File: config.mk
export PLATFORM = ihp-sg13g2
export DESIGN_NAME = sig_pulse_arbiter
export DESIGN_NICKNAME = d
export VERILOG_FILES = /design/src/rtl/sig_pulse_arbiter.sv
export SDC_FILE = /design/constraint.sdc
export NUM_CORES = 1
export LEC_CHECK = 0
export BUFFER_PORTS_ARGS = -buffer_cell sg13g2_buf_2
export CAP_MARGIN = 25
export CELL_PAD_IN_SITES_DETAIL_PLACEMENT = 0
export CELL_PAD_IN_SITES_GLOBAL_PLACEMENT = 2
export CORE_ASPECT_RATIO = 1.2
export CORE_UTILIZATION = 30
export DETAILED_ROUTE_END_ITERATION = 16
export PLACE_DENSITY_LB_ADDON = 0.05
export SLEW_MARGIN = 20
export SYNTH_ARGS = -nofsm -noshare
export SYNTH_HDL_FRONTEND = slang
export SYNTH_SLANG_ARGS = --single-unit
File: constraint.sdc
create_clock -name clk -period 1.25 [get_ports clk]
set_input_delay 0.0625 -clock clk [delete_from_list [all_inputs] [get_ports clk]]
set_output_delay 0.0625 -clock clk [all_outputs]
set_load 0.03 [all_outputs]
File: src/rtl/sig_pulse_arbiter.sv
// Round-robin arbiter that owns the shared `sig` line and drives a pulse of each winner's programmed length.
// Optional SIG_PULSE_ABORT_EN adds `abort`/`aborted` for early termination of the pulse being driven.
module sig_pulse_arbiter #(
  parameter int unsigned NUM_REQ    = 4,
  parameter int unsigned LEN_W      = 8,
  parameter int unsigned GAP_CYCLES = 2
) (
  input  logic                     clk,
  input  logic                     reset,
  input  logic [NUM_REQ-1:0]       req,
  input  logic [NUM_REQ*LEN_W-1:0] req_len,
`ifdef SIG_PULSE_ABORT_EN
  input  logic                     abort,
  output logic                     aborted,
`endif
  output logic [NUM_REQ-1:0]       gnt,
  output logic [NUM_REQ-1:0]       done,
  output logic                     sig,
  output logic                     busy
);

  localparam int unsigned PTR_W = (NUM_REQ > 1) ? $clog2(NUM_REQ) : 1;
  localparam int unsigned GAP_W = $clog2(GAP_CYCLES + 1);

  typedef enum logic [1:0] {S_IDLE, S_DRIVE, S_GAP} state_t;

  state_t             r_state;
  state_t             w_state_next;
  logic [PTR_W-1:0]   r_owner;
  logic [PTR_W-1:0]   r_rr_ptr;
  logic [LEN_W-1:0]   r_cnt;
  logic [GAP_W-1:0]   r_gap;

  logic [NUM_REQ-1:0] r_gnt;
  logic [NUM_REQ-1:0] r_done;
  logic               r_sig;
  logic               r_busy;
  logic               r_aborted;

  logic [NUM_REQ-1:0] w_elig;
  logic               w_any;
  logic [PTR_W-1:0]   w_pick;
  logic [LEN_W-1:0]   w_pick_len;
  logic [PTR_W-1:0]   w_owner_next;
  logic [NUM_REQ-1:0] w_gnt_next;
  logic [NUM_REQ-1:0] w_done_next;
  logic               w_sig_next;
  logic               w_busy_next;
  logic               w_aborted_next;
  logic               w_abort;

`ifdef SIG_PULSE_ABORT_EN
  assign w_abort = abort;
  assign aborted = r_aborted;
`else
  assign w_abort = 1'b0;
`endif

  assign gnt  = r_gnt;
  assign done = r_done;
  assign sig  = r_sig;
  assign busy = r_busy;

  // Zero-length requests are never eligible; search starts just after the last owner.
  always_comb begin : arb_c
    int unsigned idx;
    idx        = 0;
    w_elig     = '0;
    w_any      = 1'b0;
    w_pick     = r_rr_ptr;
    w_pick_len = '0;
    for (int unsigned i = 0; i < NUM_REQ; i++) begin
      w_elig[i] = req[i] && (req_len[i*LEN_W +: LEN_W] != '0);
    end
    for (int unsigned k = 1; k <= NUM_REQ; k++) begin
      idx = (32'(r_rr_ptr) + k) % NUM_REQ;
      if (!w_any && w_elig[PTR_W'(idx)]) begin
        w_any      = 1'b1;
        w_pick     = PTR_W'(idx);
        w_pick_len = req_len[idx*LEN_W +: LEN_W];
      end
    end
  end

  always_ff @(posedge clk) begin : state_reg
    if (reset) r_state <= S_IDLE;
    else       r_state <= w_state_next;
  end

  always_comb begin : next_state_c
    w_state_next = r_state;
    unique case (r_state)
      S_IDLE:  if (w_any) w_state_next = S_DRIVE;
      S_DRIVE: if (w_abort || (r_cnt == LEN_W'(1))) w_state_next = S_GAP;
      S_GAP:   if (r_gap == '0) w_state_next = S_IDLE;
      default: w_state_next = S_IDLE;
    endcase
  end

  // Output values for the coming cycle, derived from the state being entered.
  always_comb begin : output_c
    w_owner_next   = (r_state == S_IDLE) ? w_pick : r_owner;
    w_gnt_next     = '0;
    w_done_next    = '0;
    w_aborted_next = 1'b0;
    w_sig_next     = (w_state_next == S_DRIVE);
    w_busy_next    = (w_state_next != S_IDLE);
    if (w_state_next == S_DRIVE) w_gnt_next[w_owner_next] = 1'b1;
    if ((r_state == S_DRIVE) && (w_state_next == S_GAP)) begin
      w_done_next[r_owner] = 1'b1;
      w_aborted_next       = w_abort;
    end
  end

  always_ff @(posedge clk) begin : datapath_reg
    if (reset) begin
      r_owner  <= '0;
      r_rr_ptr <= PTR_W'(NUM_REQ - 1);
      r_cnt    <= '0;
      r_gap    <= '0;
    end else begin
      unique case (r_state)
        S_IDLE: begin
          if (w_any) begin
            r_owner  <= w_pick;
            r_rr_ptr <= w_pick;
            r_cnt    <= w_pick_len;
          end
        end
        S_DRIVE: begin
          r_cnt <= r_cnt - LEN_W'(1);
          if (w_state_next == S_GAP) r_gap <= GAP_W'(GAP_CYCLES - 1);
        end
        S_GAP: begin
          if (r_gap != '0) r_gap <= r_gap - GAP_W'(1);
        end
        default: ;
      endcase
    end
  end

  always_ff @(posedge clk) begin : output_reg
    if (reset) begin
      r_gnt     <= '0;
      r_done    <= '0;
      r_sig     <= 1'b0;
      r_busy    <= 1'b0;
      r_aborted <= 1'b0;
    end else begin
      r_gnt     <= w_gnt_next;
      r_done    <= w_done_next;
      r_sig     <= w_sig_next;
      r_busy    <= w_busy_next;
      r_aborted <= w_aborted_next;
    end
  end

endmodule

File: ihp-sg13g2_excerpts/config.mk
# Some lines of ihp-sg13g2/config.mk
# A value set with ?= is a default, which the design's own settings replace.
export DONT_USE_CELLS += \
sg13g2_lgcp_1 \
sg13g2_sighold \
sg13g2_slgcp_1 \
sg13g2_dfrbp_2
export IO_PLACER_V ?= Metal2
export IO_PLACER_H ?= Metal3
export MIN_ROUTING_LAYER    ?= Metal2
export MAX_ROUTING_LAYER    ?= Metal5
File: ihp-sg13g2_excerpts/tech.lef
# Some lines of ihp-sg13g2/lef/sg13g2_tech.lef
LAYER Metal2
  TYPE ROUTING ;
  DIRECTION VERTICAL ;
  PITCH 0.48 ;
  WIDTH 0.20 ;
END Metal2
LAYER Metal3
  TYPE ROUTING ;
  DIRECTION HORIZONTAL ;
  PITCH 0.42 ;
  WIDTH 0.20 ;
END Metal3
LAYER Metal4
  TYPE ROUTING ;
  DIRECTION VERTICAL ;
  PITCH 0.48 ;
  WIDTH 0.20 ;
END Metal4
LAYER Metal5
  TYPE ROUTING ;
  DIRECTION HORIZONTAL ;
  PITCH 0.42 ;
  WIDTH 0.20 ;
END Metal5
# Some lines of ihp-sg13g2/lef/sg13g2_stdcell.lef
SITE CoreSite
  CLASS CORE ;
  SIZE 0.48 BY 3.78 ;
END CoreSite
File: ihp-sg13g2_excerpts/setRC.tcl
# Some lines of ihp-sg13g2/setRC.tcl
# kohm/um and pF/um, for estimates until the routed wires are extracted.
set_layer_rc -layer Metal2 -resistance 2.53519E-03 -capacitance 1.69121E-04
set_layer_rc -layer Metal3 -resistance 1.54329E-03 -capacitance 1.82832E-04
set_layer_rc -layer Metal4 -resistance 6.31424E-04 -capacitance 1.66454E-04
set_layer_rc -layer Metal5 -resistance 6.84051E-04 -capacitance 8.57431E-05
set_wire_rc -signal -resistance 2.07259E-03 -capacitance 1.73072E-04
set_wire_rc -clock -resistance 2.48603E-03 -capacitance 1.44812E-04
File: ihp-sg13g2_excerpts/cells.lib
/* Excerpt of the cell library that the flow read, with its values unchanged. It holds, for a
   selection of cell families, the type with the most instances after synthesis of the first run.
   Some cells of the worst setup path after layout of the first run are included. Delay tables are
   given for some arcs of that path, cut to the rows and columns near its slews and loads. Further
   tables are examples, with their first few index points only. Everything else is left out. */
/* ihp-sg13g2/lib/sg13g2_stdcell_typ_1p20V_25C.lib */
library (sg13g2_stdcell_typ_1p20V_25C) {
  delay_model : table_lookup;
  capacitive_load_unit (1,pf);
  leakage_power_unit : "1pW";
  time_unit : "1ns";
  voltage_unit : "1V";
  input_threshold_pct_fall : 50;
  input_threshold_pct_rise : 50;
  nom_temperature : 25;
  nom_voltage : 1.2;
  output_threshold_pct_fall : 50;
  output_threshold_pct_rise : 50;
  slew_lower_threshold_pct_fall : 20;
  slew_lower_threshold_pct_rise : 20;
  slew_upper_threshold_pct_fall : 80;
  slew_upper_threshold_pct_rise : 80;
  operating_conditions (sg13g2_stdcell_typ_1p20V_25C) {
    process : 1;
    temperature : 25;
    voltage : 1.2;
  }
  power_lut_template (POWER_7x7ds1) {
    variable_1 : input_transition_time;
    variable_2 : total_output_net_capacitance;
  }
  lu_table_template (TIMING_DELAY_7x7ds1) {
    variable_1 : input_net_transition;
    variable_2 : total_output_net_capacitance;
  }
  power_lut_template (passive_POWER_7x1ds1) {
    variable_1 : input_transition_time;
  }
  cell (sg13g2_a21oi_1) {
    area : 9.072;
    cell_leakage_power : 114.477;
    pin (Y) {
      direction : "output";
      function : "!((A1*A2)+B1)";
      max_capacitance : 0.3;
      timing () {
        related_pin : "A2";
        timing_sense : negative_unate;
        timing_type : combinational;
        cell_rise (TIMING_DELAY_7x7ds1) {
          index_1 ("0.0186, 0.0966, 0.174");
          index_2 ("0.001, 0.0234, 0.039");
          values ( \
            "0.0549455, 0.186451, 0.276798", \
            "0.0831245, 0.219637, 0.310125", \
            "0.100136, 0.247476, 0.338835" \
          );
        }
      }
    }
    pin (A1) {
      direction : "input";
      capacitance : 0.00301392;
      rise_capacitance : 0.00298592;
      fall_capacitance : 0.00304192;
    }
    pin (A2) {
      direction : "input";
      capacitance : 0.00304949;
      rise_capacitance : 0.00309582;
      fall_capacitance : 0.00300316;
    }
    pin (B1) {
      direction : "input";
      capacitance : 0.00287829;
      rise_capacitance : 0.0029488;
      fall_capacitance : 0.00280779;
    }
  }
  cell (sg13g2_buf_1) {
    area : 7.2576;
    pin (X) {
      direction : "output";
      function : "A";
      max_capacitance : 0.3;
      timing () {
        related_pin : "A";
        timing_sense : positive_unate;
        timing_type : combinational;
        cell_rise (TIMING_DELAY_7x7ds1) {
          index_1 ("0.0186, 0.0966, 0.174");
          index_2 ("0.001, 0.0234");
          values ( \
            "0.0497009, 0.115315", \
            "0.0829743, 0.149228", \
            "0.103788, 0.170779" \
          );
        }
      }
    }
    pin (A) {
      direction : "input";
      capacitance : 0.00226339;
      rise_capacitance : 0.00229273;
      fall_capacitance : 0.00223405;
    }
  }
  cell (sg13g2_dfrbpq_1) {
    area : 48.9888;
    cell_leakage_power : 510.516;
    pin (Q) {
      direction : "output";
      function : "IQ";
      max_capacitance : 0.3;
    }
    pin (CLK) {
      direction : "input";
      capacitance : 0.00276968;
      rise_capacitance : 0.00296935;
      fall_capacitance : 0.00253673;
      internal_power () {
        rise_power (passive_POWER_7x1ds1) {
          index_1 ("0.0186, 0.0966");
          values ( \
            "0.0110468, 0.0106605" \
          );
        }
      }
    }
    pin (D) {
      direction : "input";
      capacitance : 0.00141962;
      rise_capacitance : 0.00140953;
      fall_capacitance : 0.00142972;
    }
    pin (RESET_B) {
      direction : "input";
      capacitance : 0.00508666;
      rise_capacitance : 0.00509659;
      fall_capacitance : 0.00507838;
    }
    ff (IQ,IQN) {
      clear : "RESET_B'";
      clocked_on : "CLK";
      next_state : "D";
    }
  }
  cell (sg13g2_dfrbpq_2) {
    area : 50.8032;
    pin (Q) {
      direction : "output";
      function : "IQ";
      max_capacitance : 0.6;
      timing () {
        related_pin : "CLK";
        timing_sense : non_unate;
        timing_type : rising_edge;
        cell_rise (TIMING_DELAY_7x7ds1) {
          index_1 ("0.0186, 0.0966");
          index_2 ("0.001, 0.0468");
          values ( \
            "0.167479, 0.239245", \
            "0.205028, 0.276785" \
          );
        }
      }
    }
    pin (CLK) {
      direction : "input";
      capacitance : 0.00277906;
      rise_capacitance : 0.00297907;
      fall_capacitance : 0.00254571;
    }
    pin (D) {
      direction : "input";
      capacitance : 0.00142328;
      rise_capacitance : 0.00141333;
      fall_capacitance : 0.00143324;
    }
    pin (RESET_B) {
      direction : "input";
      capacitance : 0.00513072;
      rise_capacitance : 0.00514108;
      fall_capacitance : 0.00512209;
    }
    ff (IQ,IQN) {
      clear : "RESET_B'";
      clocked_on : "CLK";
      next_state : "D";
    }
  }
  cell (sg13g2_inv_2) {
    area : 7.2576;
    pin (Y) {
      direction : "output";
      function : "!(A)";
      max_capacitance : 0.6;
      timing () {
        related_pin : "A";
        timing_sense : negative_unate;
        timing_type : combinational;
        cell_fall (TIMING_DELAY_7x7ds1) {
          index_1 ("0.0186, 0.0966");
          index_2 ("0.001, 0.0468");
          values ( \
            "0.0173028, 0.0716669", \
            "0.0342181, 0.117249" \
          );
        }
      }
    }
    pin (A) {
      direction : "input";
      capacitance : 0.00567488;
      rise_capacitance : 0.0057764;
      fall_capacitance : 0.00557335;
    }
  }
  cell (sg13g2_nand2_1) {
    area : 7.2576;
    cell_leakage_power : 81.2456;
    pin (Y) {
      direction : "output";
      function : "!(A*B)";
      max_capacitance : 0.3;
    }
    pin (A) {
      direction : "input";
      capacitance : 0.00288593;
      rise_capacitance : 0.00292764;
      fall_capacitance : 0.00284422;
    }
    pin (B) {
      direction : "input";
      capacitance : 0.00297812;
      rise_capacitance : 0.00309603;
      fall_capacitance : 0.0028602;
    }
  }
  cell (sg13g2_nand3_1) {
    area : 9.072;
    pin (Y) {
      direction : "output";
      function : "!(A*B*C)";
      max_capacitance : 0.3;
      timing () {
        related_pin : "B";
        timing_sense : negative_unate;
        timing_type : combinational;
        cell_fall (TIMING_DELAY_7x7ds1) {
          index_1 ("0.0186, 0.0966, 0.174");
          index_2 ("0.001, 0.0234");
          values ( \
            "0.0533148, 0.188643", \
            "0.0793009, 0.223065", \
            "0.0964369, 0.254611" \
          );
        }
      }
    }
    pin (A) {
      direction : "input";
      capacitance : 0.00287977;
      rise_capacitance : 0.00291574;
      fall_capacitance : 0.0028438;
    }
    pin (B) {
      direction : "input";
      capacitance : 0.00300949;
      rise_capacitance : 0.00311491;
      fall_capacitance : 0.00290407;
    }
    pin (C) {
      direction : "input";
      capacitance : 0.00297917;
      rise_capacitance : 0.00310025;
      fall_capacitance : 0.00285809;
    }
  }
  cell (sg13g2_nor2_1) {
    area : 7.2576;
    cell_leakage_power : 82.9235;
    pin (Y) {
      direction : "output";
      function : "!(A+B)";
      max_capacitance : 0.3;
    }
    pin (A) {
      direction : "input";
      capacitance : 0.00304068;
      rise_capacitance : 0.00301218;
      fall_capacitance : 0.00306918;
    }
    pin (B) {
      direction : "input";
      capacitance : 0.00291906;
      rise_capacitance : 0.00299277;
      fall_capacitance : 0.00284534;
    }
  }
  cell (sg13g2_o21ai_1) {
    area : 9.072;
    cell_leakage_power : 126.64;
    pin (Y) {
      direction : "output";
      function : "!((A1+A2)*B1)";
      max_capacitance : 0.3;
      internal_power () {
        related_pin : "B1";
        rise_power (POWER_7x7ds1) {
          index_1 ("0.0186, 0.0966");
          index_2 ("0.001, 0.0234, 0.039");
          values ( \
            "0.00172614, 0.00224959, 0.00224182", \
            "0.00156982, 0.00200902, 0.00204874" \
          );
        }
      }
    }
    pin (A1) {
      direction : "input";
      capacitance : 0.00337155;
      rise_capacitance : 0.00346418;
      fall_capacitance : 0.00327892;
    }
    pin (A2) {
      direction : "input";
      capacitance : 0.0033406;
      rise_capacitance : 0.00352754;
      fall_capacitance : 0.00315366;
    }
    pin (B1) {
      direction : "input";
      capacitance : 0.00320963;
      rise_capacitance : 0.00329962;
      fall_capacitance : 0.00311964;
    }
  }
}
# Word level (Yosys, flattened, before mapping)

Index checks and enable logic that the tools add are counted.
W data, S select, Z words.

Bits in registers: 26

Add/sub/neg operators: 6
$lt $le $gt $ge: 8
Eq/ne operators: 8
Shift-type cells: 4
Mux-type cells: 34
Bitwise logic cells: 2
Reduce and logical (&&, ||, !) cells: 28

Operators by type and width:

| kind                  | number |
|---|---|
| $shiftx A32 B6 Y8     | 4 |
| $mux W8               | 5 |
| $reduce_bool A8 Y1    | 4 |
| $mux W2               | 10 |
| $lt A2 B3 Y1 const B  | 6 |
| $pmux W8 S2           | 1 |
| $logic_and A1 B1 Y1   | 10 |
| $mux W1               | 10 |
| $bmux W1 S2           | 4 |
| $eq A8 B1 Y1 const B  | 1 |
| $reduce_bool A2 Y1    | 4 |
| $sub A8 B1 Y8 const B | 1 |
| $pmux W2 S3           | 1 |
| $add A2 B1 Y2 const B | 2 |
| $add A2 B2 Y2 const B | 2 |
| $demux W1 S2          | 2 |
| $eq A2 B1 Y1 const B  | 2 |
| $eq A2 B2 Y1 const B  | 2 |
| $ge A2 B1 Y1 const B  | 2 |
| $logic_not A2 Y1      | 2 |
| $ne A2 B2 Y1 const B  | 2 |
| $pmux W2 S2           | 1 |
| $reduce_and A2 Y1     | 2 |
| $reduce_or A2 Y1      | 2 |
| other kinds (5)       | 8 |

# Depth between registers and ports, before layout

Gate-level depths: netlist of the first run.

Word-level depth: 20
Depth in mapped cells: 9
Gate-level depth less buffers: 7

# Worst setup path after synthesis of the first run

No wires, ideal clock.

Path type: flip-flop to flip-flop
Start: register r_rr_ptr[1]
End: register r_cnt[6]
Data arrival time: 1.146 ns
Path slack: -0.023 ns
Cell stages (with the launch flop): 7
Path buffers: 3
Cell sequence: dfrbpq_1 > buf_2 > buf_1 > buf_2 > mux4_1 > a221oi_1 > a21oi_1

Longest elaborated chain between the ends: 15
Elaborated cells between the ends (all ways): 34
Those cells by class: 4 x add/sub; 1 x eq/ne; 4 x shift; 18 x mux; 7 x reduce/logical

RTL lines:

| what                                             | RTL line | text |
|---|---|---|
| start, declared                                  | 30       | `logic [PTR_W-1:0] r_rr_ptr;` |
| start signal, assigned                           | 118      | `r_rr_ptr <= PTR_W'(NUM_REQ - 1);` |
| start signal, assigned                           | 126      | `r_rr_ptr <= w_pick;` |
| $add A2 B1 Y2                                    | 76       | `idx = (32'(r_rr_ptr) + k) % NUM_REQ;` |
| $bmux W1 S2                                      | 77       | `if (!w_any && w_elig[PTR_W'(idx)]) begin` |
| $mux W1 (not written as such)                    | 77       |  |
| $mux W1                                          | 77       |  |
| $logic_not A1 Y1                                 | 77       |  |
| $logic_and A1 B1 Y1                              | 77       |  |
| $mux W1                                          | 77       |  |
| $logic_not A1 Y1                                 | 77       |  |
| $logic_and A1 B1 Y1                              | 77       |  |
| $mux W1                                          | 77       |  |
| $logic_not A1 Y1                                 | 77       |  |
| $logic_and A1 B1 Y1                              | 77       |  |
| $mux W8 or $mux W1 (tied branches)               | 77       |  |
| $mux W8 or $ne A2 B2 Y1 (tied branches)          | n/a      |  |
| $pmux W8 S2 or $reduce_and A2 Y1 (tied branches) | n/a      |  |
| end signal, assigned                             | 127      | `r_cnt <= w_pick_len;` |
| end signal, assigned                             | 131      | `r_cnt <= r_cnt - LEN_W'(1);` |
| end, declared                                    | 31       | `logic [LEN_W-1:0] r_cnt;` |

Parallel ways exist; a longest one is shown, timed or not. The select of a mux whose other input is x is not followed.
A chain may end at the register's enable or synchronous reset.

# Worst setup path in the final report of the first run

Ends and elaborated chain as after synthesis.

# The excerpt's cells in the synthesized netlist of the first run

Instances and area:

| library cell                  | number | total area (um2) |
|---|---|---|
| o21ai_1                       | 36     | 326.6 |
| a21oi_1                       | 30     | 272.2 |
| nor2_1                        | 30     | 217.7 |
| dfrbpq_1                      | 25     | 1,224.7 |
| nand2_1                       | 22     | 159.7 |
| nand3_1                       | 18     | 163.3 |
| buf_1                         | 10     | 72.6 |
| types not in the excerpt (26) | 177    | 2,487.0 |
| all cells                     | 348    | 4,923.7 |

# Worst setup path after layout of the first run, arc by arc

With extracted wires. A load is pins plus wire; the timer also models wire resistance, so a delay can differ from the table's value at that load.

Path type: flip-flop to flip-flop
Launch clock arrival: 0.1944 ns

Arcs:

| library cell | arc      | edge in and out | wire delay to the input (ns) | input transition (ns) | fanout | load capacitance (pF) | arc delay (ns) |
|---|---|---|---|---|---|---|---|
| dfrbpq_2     | CLK -> Q | rise -> rise    | 0.0000                       | 0.0517                | 4      | 0.0359                | 0.2373 |
| buf_4        | A -> X   | rise -> rise    | 0.0014                       | 0.0834                | 1      | 0.0093                | 0.1124 |
| buf_8        | A -> X   | rise -> rise    | 0.0000                       | 0.0294                | 2      | 0.0378                | 0.0753 |
| buf_8        | A -> X   | rise -> rise    | 0.0004                       | 0.0315                | 2      | 0.0070                | 0.0645 |
| nand3_1      | B -> Y   | rise -> fall    | 0.0000                       | 0.0178                | 1      | 0.0110                | 0.1137 |
| a21oi_2      | B1 -> Y  | fall -> rise    | 0.0002                       | 0.1166                | 2      | 0.0182                | 0.1267 |
| buf_1        | A -> X   | rise -> rise    | 0.0003                       | 0.1089                | 1      | 0.0033                | 0.0931 |
| a21o_1       | B1 -> X  | rise -> rise    | 0.0000                       | 0.0270                | 2      | 0.0076                | 0.0760 |
| buf_2        | A -> X   | rise -> rise    | 0.0000                       | 0.0450                | 1      | 0.0190                | 0.0963 |
| inv_2        | A -> Y   | rise -> fall    | 0.0006                       | 0.0494                | 1      | 0.0040                | 0.0282 |
| a22oi_1      | A1 -> Y  | fall -> rise    | 0.0000                       | 0.0176                | 1      | 0.0056                | 0.0808 |
| a221oi_1     | B2 -> Y  | rise -> fall    | 0.0001                       | 0.0892                | 1      | 0.0046                | 0.0936 |
| a21oi_1      | A2 -> Y  | fall -> rise    | 0.0000                       | 0.0745                | 1      | 0.0022                | 0.0827 |

Data arrival time: 1.4781 ns
Data required time: 1.3259 ns
Path slack: -0.1522 ns

==> results of run 1 <==
[critical path, stage by stage (launching register included)]
cell	delay [ns]
dfrbpq_2	0.24
buf_4	0.11
buf_8	0.08
buf_8	0.06
nand3_1	0.11
a21oi_2	0.13
buf_1	0.09
a21o_1	0.08
buf_2	0.10
inv_2	0.03
a22oi_1	0.08
a221oi_1	0.09
a21oi_1	0.08
[routing by layer]
layer,GRT usage [%],wire [um],vias up
Metal1,-,-,1821
Metal2,22.0,8860,1691
Metal3,11.4,6350,133
Metal4,0.206,704,5
Metal5,0,32,-
[cell families after synthesis]
group	synth area share, %
simple gates	30.8
flops	24.9
other cells	0.147
buf+inv	9.14
mux	13.1
compound gates	22.0
[registers in the layout, summed over array words and instances (netlist names)]
name      count
r_cnt         8
done          4
gnt           4
r_gap         2
r_owner       2
r_rr_ptr      2
busy          1
r_state       1
sig           1
[through the flow]
step,util (%),hold slack (ns),cells,setup slack (ns)
2_1_floorplan,-,0.215,372,0.000332
3_3_place_gp,40.6,0.256,557,-0.404
3_5_place_dp,40.6,0.258,557,-0.357
4_1_cts,44.0,0.0461,594,-0.0846
5_1_grt,44.9,0.0403,599,-0.262
6_report,44.9,0.0550,599,-0.152
[power by group through the flow]
stage	clock, uW	combinational (uW)	sequential (uW)
after floorplan	0	712	1280
after global placement	0	1170	1270
after detailed placement	0	1170	1270
after CTS	347	1280	1260
after global routing	385	1460	1260
final	334	1340	1260
[final cells by class]
| type | instances | area share (%) |
|---|---|---|
| clock buffers | 5 | 1.02 |
| repair buffers | 244 | 30.2 |
| clock inverters | 3 | 0.229 |
| flip-flops and latches | 25 | 17.3 |
| multi-input cells | 278 | 47.0 |
| tie cells | 25 | 2.55 |
| inverters | 19 | 1.65 |
[worst min-delay path by stage]
stage,start,endpoint,slack [ns],cells after the start
after floorplan,reset,r_gap[0],0.21,2
after global placement,reset,r_cnt[5],0.26,2
after detailed placement,reset,r_cnt[5],0.26,2
after CTS,reset,r_cnt[5],0.05,2
after global routing,reset,r_cnt[5],0.04,2
final,reset,r_cnt[7],0.05,2
[cells in the final DEF (no fill, tap or decap), types with 3 or more instances in the layout]
| cell | count |
|---|---|
| a21o_1 | 5 |
| a21oi_1 | 25 |
| a21oi_2 | 11 |
| a221oi_1 | 10 |
| a22oi_1 | 15 |
| and2_1 | 9 |
| buf_1 | 143 |
| buf_2 | 83 |
| buf_4 | 14 |
| buf_8 | 8 |
| dfrbpq_1 | 22 |
| dfrbpq_2 | 3 |
| inv_1 | 20 |
| mux2_1 | 4 |
| mux4_1 | 15 |
| nand2_1 | 21 |
| nand2_2 | 4 |
| nand2b_1 | 10 |
| nand3_1 | 18 |
| nand4_1 | 16 |
| nor2_1 | 26 |
| nor2_2 | 5 |
| nor2b_1 | 4 |
| nor3_1 | 5 |
| nor3_2 | 4 |
| nor4_1 | 6 |
| nor4_2 | 11 |
| o21ai_1 | 36 |
| or2_1 | 4 |
| or3_1 | 4 |
| tiehi | 25 |
[repair_timing]
action,CTS,global route
gates resized for setup,47,16
endpoints found under the setup margin,17,20
setup buffers,32,7
pin swaps,30,20
==> reports/summary.txt, run 1 <==
Final net count -> 636
PnR worst setup slack -> -0.152 ns
Leakage -> 0.575 uW
Setup tns final -> -1.58 ns
CP Launch Point -> r_rr_ptr[1]
Sequential share of the synthesized area -> 24.9%
Net Switching -> 923 uW
Switching Share -> 31.5%
DR vias/cell -> 6.09
Setup violations, final -> 14
Post-synth top area share -> 24.9%
Reg2reg setup slack -> -0.15 ns
CP startpoint kind -> register
Die X -> 152 um
Storage element area -> 0.00123 sq mm
Power per cell area -> 411 mW/mm^2
CORE AREA -> 0.0159 sq mm
Crit path kind -> reg2reg
Required time worst endpoint -> 1.33 ns
Distinct cells, synth -> 33
Comb power frac -> 45.6%
Initial antenna violation count -> 0
Number of nets with antenna violations after routing -> 0
FF+latch count, synth -> 25
Synth cell count leaders -> o21ai_1, a21oi_1, nor2_1, dfrbpq_1, nand2_1
Relative slew margins -> 90.1%
Area contributors post-synth -> dfrbpq_1, mux4_1, o21ai_1
Final Total Pwr -> 2930 uW
Dpl hpwl -> 13.2 mm
Max-fanout violation count -> 0
Setup repair after global routing missed its margin -> true
Period utilization -> 112%
Total GRT Usage -> 8.04%
Die H -> 175 um
VDD IR max -> 0.00602 V
CTS Hold Bufs -> 0
Crit path arrival time -> 1.48 ns
Synth-to-layout area growth -> 44.7%
Total global routing overflow -> 0
Largest net degree at the start of global routing -> 9
Critical R2R Capture -> r_cnt[6]
H-tree depth -> 2
Max clock buf depth -> 2
Cell with the most instances after synthesis -> o21ai_1
Iter 0 DRT Violations -> 309
Row count -> 36
CP Capture Point -> r_cnt[6]
Skew final -> 0.00724 ns
Minimum clock period after layout -> 1.40 ns
Post-Syn Area -> 0.00492 sq mm
Post-Syn Instances -> 348
Initial DRT Pass Iterations -> 4
Final WL -> 15.9 mm
Final instance area -> 0.00713 sq mm
Worst r2r src -> r_rr_ptr[1]
DR DRC count -> 0
Share of post-route cells with drive strength above 1 -> 24.9%
Failing checks -> negative setup slack
TritonCTS Buffers -> 5
Primary FF master, synth -> dfrbpq_1
Yosys top cell by area -> dfrbpq_1
GPL Wtd Cong -> 0.502
FMAX -> 713 MHz
Antenna Cells -> 0
Worst skew pair latency -> 0.19 ns
Max-cap violations -> 0
Warnings, synthesis -> 1
Final hold violation count -> 0
Max Slew Vio Count -> 0
Cell Area, Placed -> 0.00645 sq mm
Boundary Pins -> 48
Clock share of power -> 11.4%
Drt wl/cell -> 26.6 um
CTS root buf -> buf_4
Int Power -> 2000 uW
Multi-input logic area -> 0.00335 sq mm
Vias in the first global route -> 3641
Maximum fanout along the worst path -> 4
FF-to-FF path depth -> 12
First-pass GRT wire length -> 24.5 mm
Status -> finished with violations
# Taps -> 0
Die area -> 0.0266 sq mm
Tightest Pin Transition -> 0.249 ns
DR vias -> 3650
Filler instances -> 1049
I/O Buffers -> 47
Starting Density -> 31.0%
CTS tree -> done
Critical path endpoint category -> register
Clock slew at reported path FFs -> 0.05 ns
Clock sink count -> 25
Post-Syn Area per Cell -> 14.2 sq um
Sequential share of power -> 43.0%
Worst Hold Class -> in2reg
Power figures use the tool's default switching activity.
==> run 2, diff against run 1 <==
==> constraint.sdc (replaced) <==
create_clock -name clk -period 1.5 [get_ports clk]
set_input_delay 0.075 -clock clk [delete_from_list [all_inputs] [get_ports clk]]
set_output_delay 0.075 -clock clk [all_outputs]
set_load 0.03 [all_outputs]
==> run 2 against run 1 <==
  * The run now ends clean
  * Hold slack lost 0.032 ns
  * Total power shrank 24%
  * Via count shrank 13%
  * Fmax grew 3.4%
  * First-iteration DRC count shrank 35%
  * Count of clock-buffer cells in the layout is the same
  * Die area is the same
  * Global-route usage shrank 0.61 points
  * Combinational power shrank 34%
  * Final area shrank 13%
  * Non-clock buffer count shrank 80
  * Utilization shrank 5.9 points
  * Largest power group is now registers
==> reports/summary.txt, run 2 (synthesis results as in run 1) <==
Max-fanout violation count -> 0 (unchanged)
Worst r2r src -> r_rr_ptr[1]
Minimum clock period after layout -> 1.36 ns (-0.0465 ns)
H-tree depth -> 2 (unchanged)
Die area -> 0.0266 sq mm (unchanged)
DR DRC count -> 0 (unchanged)
Setup tns final -> 0 ns (+1.58 ns)
Final Core Density -> 39.0% (-5.9 points)
CTS tree -> done
Clock sink count -> 25 (unchanged)
Boundary Pins -> 48 (unchanged)
Relative slew margins -> 88.8% (-1.3 points)
Metal3 WL -> 5.97 mm (-6.0%)
Leakage -> 0.622 uW (+8.3%)
Initial DRT Pass Iterations -> 4 (unchanged)
Reg2reg setup slack -> 0.14 ns (+0.30 ns)
Synth-to-layout area growth -> 25.7%
Non-filler instance count after layout -> 519 (-13%)
# Taps -> 0 (unchanged)
CTS Hold Bufs -> 0 (unchanged)
Final WL -> 14.7 mm (-8.0%)
FF-to-FF path depth -> 7 (-5)
Hold-critical path depth -> 2 (unchanged)
Dpl hpwl -> 12.6 mm (-4.1%)
I/O Buffers -> 47 (unchanged)
Tightest Pin Transition -> 0.281 ns (+0.0329 ns)
Setup repair after global routing missed its margin -> false
Vias in the first global route -> 3290 (-9.6%)
Most frequent cells in the layout -> buf_1, buf_2, o21ai_1
Largest net degree at the start of global routing -> 9 (unchanged)
Iter 0 DRT Violations -> 200 (-35%)
Highest metal used -> Metal4
Final hold slack -> 0.0226 ns (-0.0324 ns)
Worst skew pair latency -> 0.20 ns (about the same)
Skew final -> 0.00784 ns (+0.000600 ns)
Max reg flops -> 8 (unchanged)
Total GRT Usage -> 7.43% (-0.61 points)
FMAX -> 738 MHz (+3.4%)
Metal4 wire len -> 747 um (+6.1%)
CTS root buf -> buf_4
Critical R2R Capture -> r_cnt[7]
Reg with most FFs -> r_cnt
Drt wl/cell -> 28.3 um (+6.2%)
Max Slew Vio Count -> 0 (unchanged)
Maximum fanout along the worst path -> 6 (+2)
Power per cell area -> 361 mW/mm^2 (-12%)
Period utilization -> 90.4% (-22 points)
Critical path endpoint category -> register
Clock slew at reported path FFs -> 0.05 ns (about the same)
Initial antenna violation count -> 0 (unchanged)
Final hold violation count -> 0 (unchanged)
CP dominant cell by count -> a221oi_1
Metal2 Routed Length -> 7.96 mm (-10%)
Crit path kind -> reg2reg
Max clock buf depth -> 2 (unchanged)
Row count -> 36 (unchanged)
Status -> complete, no violations
Share of post-route cells with drive strength above 1 -> 17.9% (-7.0 points)
Slowest CP cell -> nand3_1
Die X -> 152 um (unchanged)
CP Cell Sequence -> inv_1, buf_1, nor3_1, o21ai_1, nand3_1, a221oi_1, a221oi_1
Worst hold endpoint -> r_gap[0]
Number of nets with antenna violations after routing -> 0 (unchanged)
Placed insts -> 508 (-8.8%)
Antenna Cells -> 0 (unchanged)
Slowest stage delay, CP -> 0.24 ns (about the same)
Required time worst endpoint -> 1.56 ns (+0.23 ns)
Setup violations, final -> 0 (-14)
Max-cap violations -> 0 (unchanged)
DR vias -> 3190 (-13%)
Total global routing overflow -> 0 (unchanged)
CP startpoint kind -> register
TritonCTS Buffers -> 5 (unchanged)
Die H -> 175 um (unchanged)
Worst Hold Class -> in2reg
GPL Wtd Cong -> 0.504 (+0.38%)
First-pass GRT wire length -> 22.5 mm (-8.1%)
Commonest non-fill, non-tap cell in the layout -> buf_1
Starting Density -> 31.0% (unchanged)
DR vias/cell -> 6.15 (+0.87%)
Final net count -> 556 (-13%)
Crit path arrival time -> 1.42 ns (-0.06 ns)
Hold path start -> reset
VDD IR max -> 0.00474 V (-21%)
CORE AREA -> 0.0159 sq mm (unchanged)
[run 2: cell count changes in the layout (fill, tap and decap cells not counted), sizes merged]
cell	change
buf	-80
[run 2: worst max-delay path by stage]
stage,startpoint,endpoint,slack (ns)
finish,r_rr_ptr[1],r_cnt[7],0.14
global route,r_rr_ptr[1],r_cnt[2],0.005
CTS,r_rr_ptr[1],r_cnt[0],0.009
detailed placement,req_len[26],r_cnt[0],-0.06
global placement,req_len[15],r_cnt[7],-0.03
floorplan,r_rr_ptr[1],r_cnt[6],0.23
[run 2: cell type report]
class                   count  area, sq um
fillers                  1076         9680
multi-input cells         278         3240
repair buffers            164         1340
flip-flops and latches     25         1230
tie cells                  25          181
inverters                  19          105
clock buffers               5         72.6
clock inverters             3         16.3
[run 2: routing by layer]
| layer | track usage (%) | up-vias |
|---|---|---|
| Metal3 | 10.7 | 90 |
| Metal4 | 0.378 | 0 |
| Metal1 | - | 1668 |
| Metal5 | 0 | - |
| Metal2 | 19.8 | 1432 |
[run 2: metrics by stage]
step	instance area (sq um)	power (uW)	worst slack [ns]
global placement	6070	1960	-0.0336
detailed placement	6070	1960	-0.0601
floorplan	5100	1660	0.227
CTS	6160	2240	0.00912
global route	6190	2370	0.00550
finish	6190	2230	0.144
[run 2: worst max-delay path: cells and delay by family, from the launching register on]
kind,cells,cell delay [ns]
compound gates,3,0.40
buf+inv,2,0.29
flops,1,0.23
simple gates,2,0.32
[run 2: timing repair]
action | CTS | global route
pin swaps | 0 | 2
gates resized for setup | 1 | 6
setup buffers | 0 | 3
hold endpoints to repair | 0 | 0
setup endpoints to repair | 2 | 13
[run 2: power by group]
group	internal [uW]	switching [uW]
logic	398	489
clock network	129	148
registers	1010	62.0
total	1530	699
==> run 3, diff against run 2 <==
--- a/config.mk
+++ b/config.mk
@@ -11,6 +11,7 @@
 export CELL_PAD_IN_SITES_GLOBAL_PLACEMENT = 2
 export CORE_ASPECT_RATIO = 1.2
 export CORE_UTILIZATION = 30
+export CTS_BUF_LIST = sg13g2_buf_8
 export DETAILED_ROUTE_END_ITERATION = 16
 export PLACE_DENSITY_LB_ADDON = 0.05
 export SLEW_MARGIN = 20
==> run 3 against run 2 <==
  * Final cell count grew 0.39%
  * Largest cell class unchanged
  * Clock power grew 50%
  * Flip-flop and latch count is the same
  * Count of clock-buffer cells in the layout is the same
  * Clock skew shrank 0.0036 ns
  * Sequential share of layout area shrank 0.22 points
  * Critical path depth grew 2
  * Highest routed layer unchanged
==> reports/summary.txt, run 3 (synthesis results as in run 1) <==
Initial DRT Pass Iterations -> 4 (unchanged)
Antenna Cells -> 0 (unchanged)
Setup violations, final -> 0 (unchanged)
Final hold slack -> 0.0788 ns (+0.0562 ns)
Filler instances -> 1074 (-0.19%)
TritonCTS Buffers -> 5 (unchanged)
Dpl hpwl -> 12.6 mm (unchanged)
Max reg flops -> 8 (unchanged)
Final WL -> 14.7 mm (about the same)
CP startpoint kind -> input pin
Metal4 wire len -> 613 um (-18%)
Initial antenna violation count -> 0 (unchanged)
Final instance area -> 0.00626 sq mm (+1.1%)
Total GRT Usage -> 7.43% (about the same)
Max Slew Vio Count -> 0 (unchanged)
Critical path endpoint category -> register
Setup tns final -> 0 ns (unchanged)
Setup repair after global routing missed its margin -> false
Share of post-route cells with drive strength above 1 -> 18.2% (+0.32 points)
Boundary Pins -> 48 (unchanged)
Status -> complete, no violations
CTS tree -> done
Power per cell area -> 380 mW/mm^2 (+5.4%)
Commonest non-fill, non-tap cell in the layout -> buf_1
Leakage -> 0.620 uW (-0.38%)
Worst Hold Class -> in2reg
Row count -> 36 (unchanged)
Reg with most FFs -> r_cnt
Crit path arrival time -> 1.41 ns (about the same)
Largest net degree at the start of global routing -> 9 (unchanged)
Die area -> 0.0266 sq mm (unchanged)
Cell Area, Placed -> 0.00607 sq mm (unchanged)
Metal3 WL -> 5.95 mm (-0.40%)
Maximum fanout along the worst path -> 4 (-2)
GPL Wtd Cong -> 0.504 (unchanged)
Final net count -> 558 (+0.36%)
CTS root buf -> buf_8
Die X -> 152 um (unchanged)
Vias in the first global route -> 3293 (+0.091%)
Max-fanout violation count -> 0 (unchanged)
Skew final -> 0.00424 ns (-0.00360 ns)
DR vias -> 3176 (-0.44%)
Required time worst endpoint -> 1.52 ns (-0.04 ns)
I/O Buffers -> 47 (unchanged)
Synth-to-layout area growth -> 27.1%
DR vias/cell -> 6.10 (-0.82%)
CORE AREA -> 0.0159 sq mm (unchanged)
Number of nets with antenna violations after routing -> 0 (unchanged)
Period utilization -> 92.9% (+2.5 points)
Drt wl/cell -> 28.1 um (-0.47%)
Minimum clock period after layout -> 1.39 ns (+0.0376 ns)
Tightest Pin Transition -> 0.281 ns (-0.0000181 ns)
Max clock buf depth -> 2 (unchanged)
Worst skew pair latency -> 0.14 ns (-0.06 ns)
Clock slew at reported path FFs -> 0.03 ns (-0.02 ns)
FMAX -> 718 MHz (-2.7%)
H-tree depth -> 2 (unchanged)
Clock sink count -> 25 (unchanged)
Iter 0 DRT Violations -> 186 (-7.0%)
DR DRC count -> 0 (unchanged)
Max-cap violations -> 0 (unchanged)
VDD IR max -> 0.00679 V (+43%)
Total global routing overflow -> 0 (unchanged)
Crit path kind -> in2reg
Starting Density -> 31.0% (unchanged)
Final hold violation count -> 0 (unchanged)
Die H -> 175 um (unchanged)
First-pass GRT wire length -> 22.5 mm (about the same)
# Taps -> 0 (unchanged)
Relative slew margins -> 88.8% (about the same)
CTS Hold Bufs -> 0 (unchanged)
Most frequent cells in the layout -> buf_1, buf_2, o21ai_1
Metal2 Routed Length -> 8.11 mm (+1.8%)
[run 3: cell count changes in the layout (fill, tap and decap cells not counted)]
cell,delta
buf_8,+5
buf_4,-4
buf_2,+1
[run 3: metrics by stage]
stage / std cells / utilization (%) / power, uW / setup slack, ns
after floorplan: 372 / - / 1660 / 0.227
after global placement: 508 / 38.2 / 1960 / -0.0336
after detailed placement: 508 / 38.2 / 1960 / -0.0601
after CTS: 516 / 39.1 / 2390 / 0.0130
after global routing: 521 / 39.4 / 2520 / 0.0155
final: 521 / 39.4 / 2380 / 0.107
[run 3: final cells by class]
type,count,area [sq um],area share [%]
clock buffers,5,118,1.88
inverters,19,105,1.68
tie cells,25,181,2.90
multi-input cells,278,3240,51.8
clock inverters,3,16.3,0.261
flip-flops and latches,25,1230,19.6
repair buffers,166,1370,21.8
[run 3: what timing repair did]
item / in CTS / in global routing
gates resized for setup: 1 / 6
pin swaps: 0 / 3
cloned: 0 / 0
setup buffers: 0 / 5
endpoints found under the setup margin: 2 / 13
[run 3: where the power goes]
part,internal (uW),switching (uW)
Clock,252,165
Combinational,400,491
Sequential,1010,61.5
[run 3: routing by layer]
metal | vias up | global-route usage (%) | share of wire, %
Metal1 | 1672 | - | -
Metal2 | 1419 | 19.8 | 55
Metal3 | 85 | 10.7 | 41
Metal4 | 0 | 0.378 | 4.2
Metal5 | - | 0 | 0
[run 3: path summary, 6_finish.rpt]
check / slack (ns) / endpoint / start / depth (start not counted)
worst min register to register: 0.30 / r_gap[1] / r_gap[1] / 1
worst min-delay path: 0.08 / r_gap[0] / reset / 2
worst max-delay path: 0.11 / r_cnt[4] / req_len[4] / 9
worst max register to register: 0.15 / r_cnt[3] / r_rr_ptr[1] / 5
[run 3: critical path, stage by stage]
cell and delay, ns:
buf_2 0.08, nor4_1 0.28, a21oi_2 0.15, buf_2 0.11, nor4_2 0.21, a21oi_2 0.14
o21ai_1 0.19, o21ai_1 0.12, a21oi_2 0.06
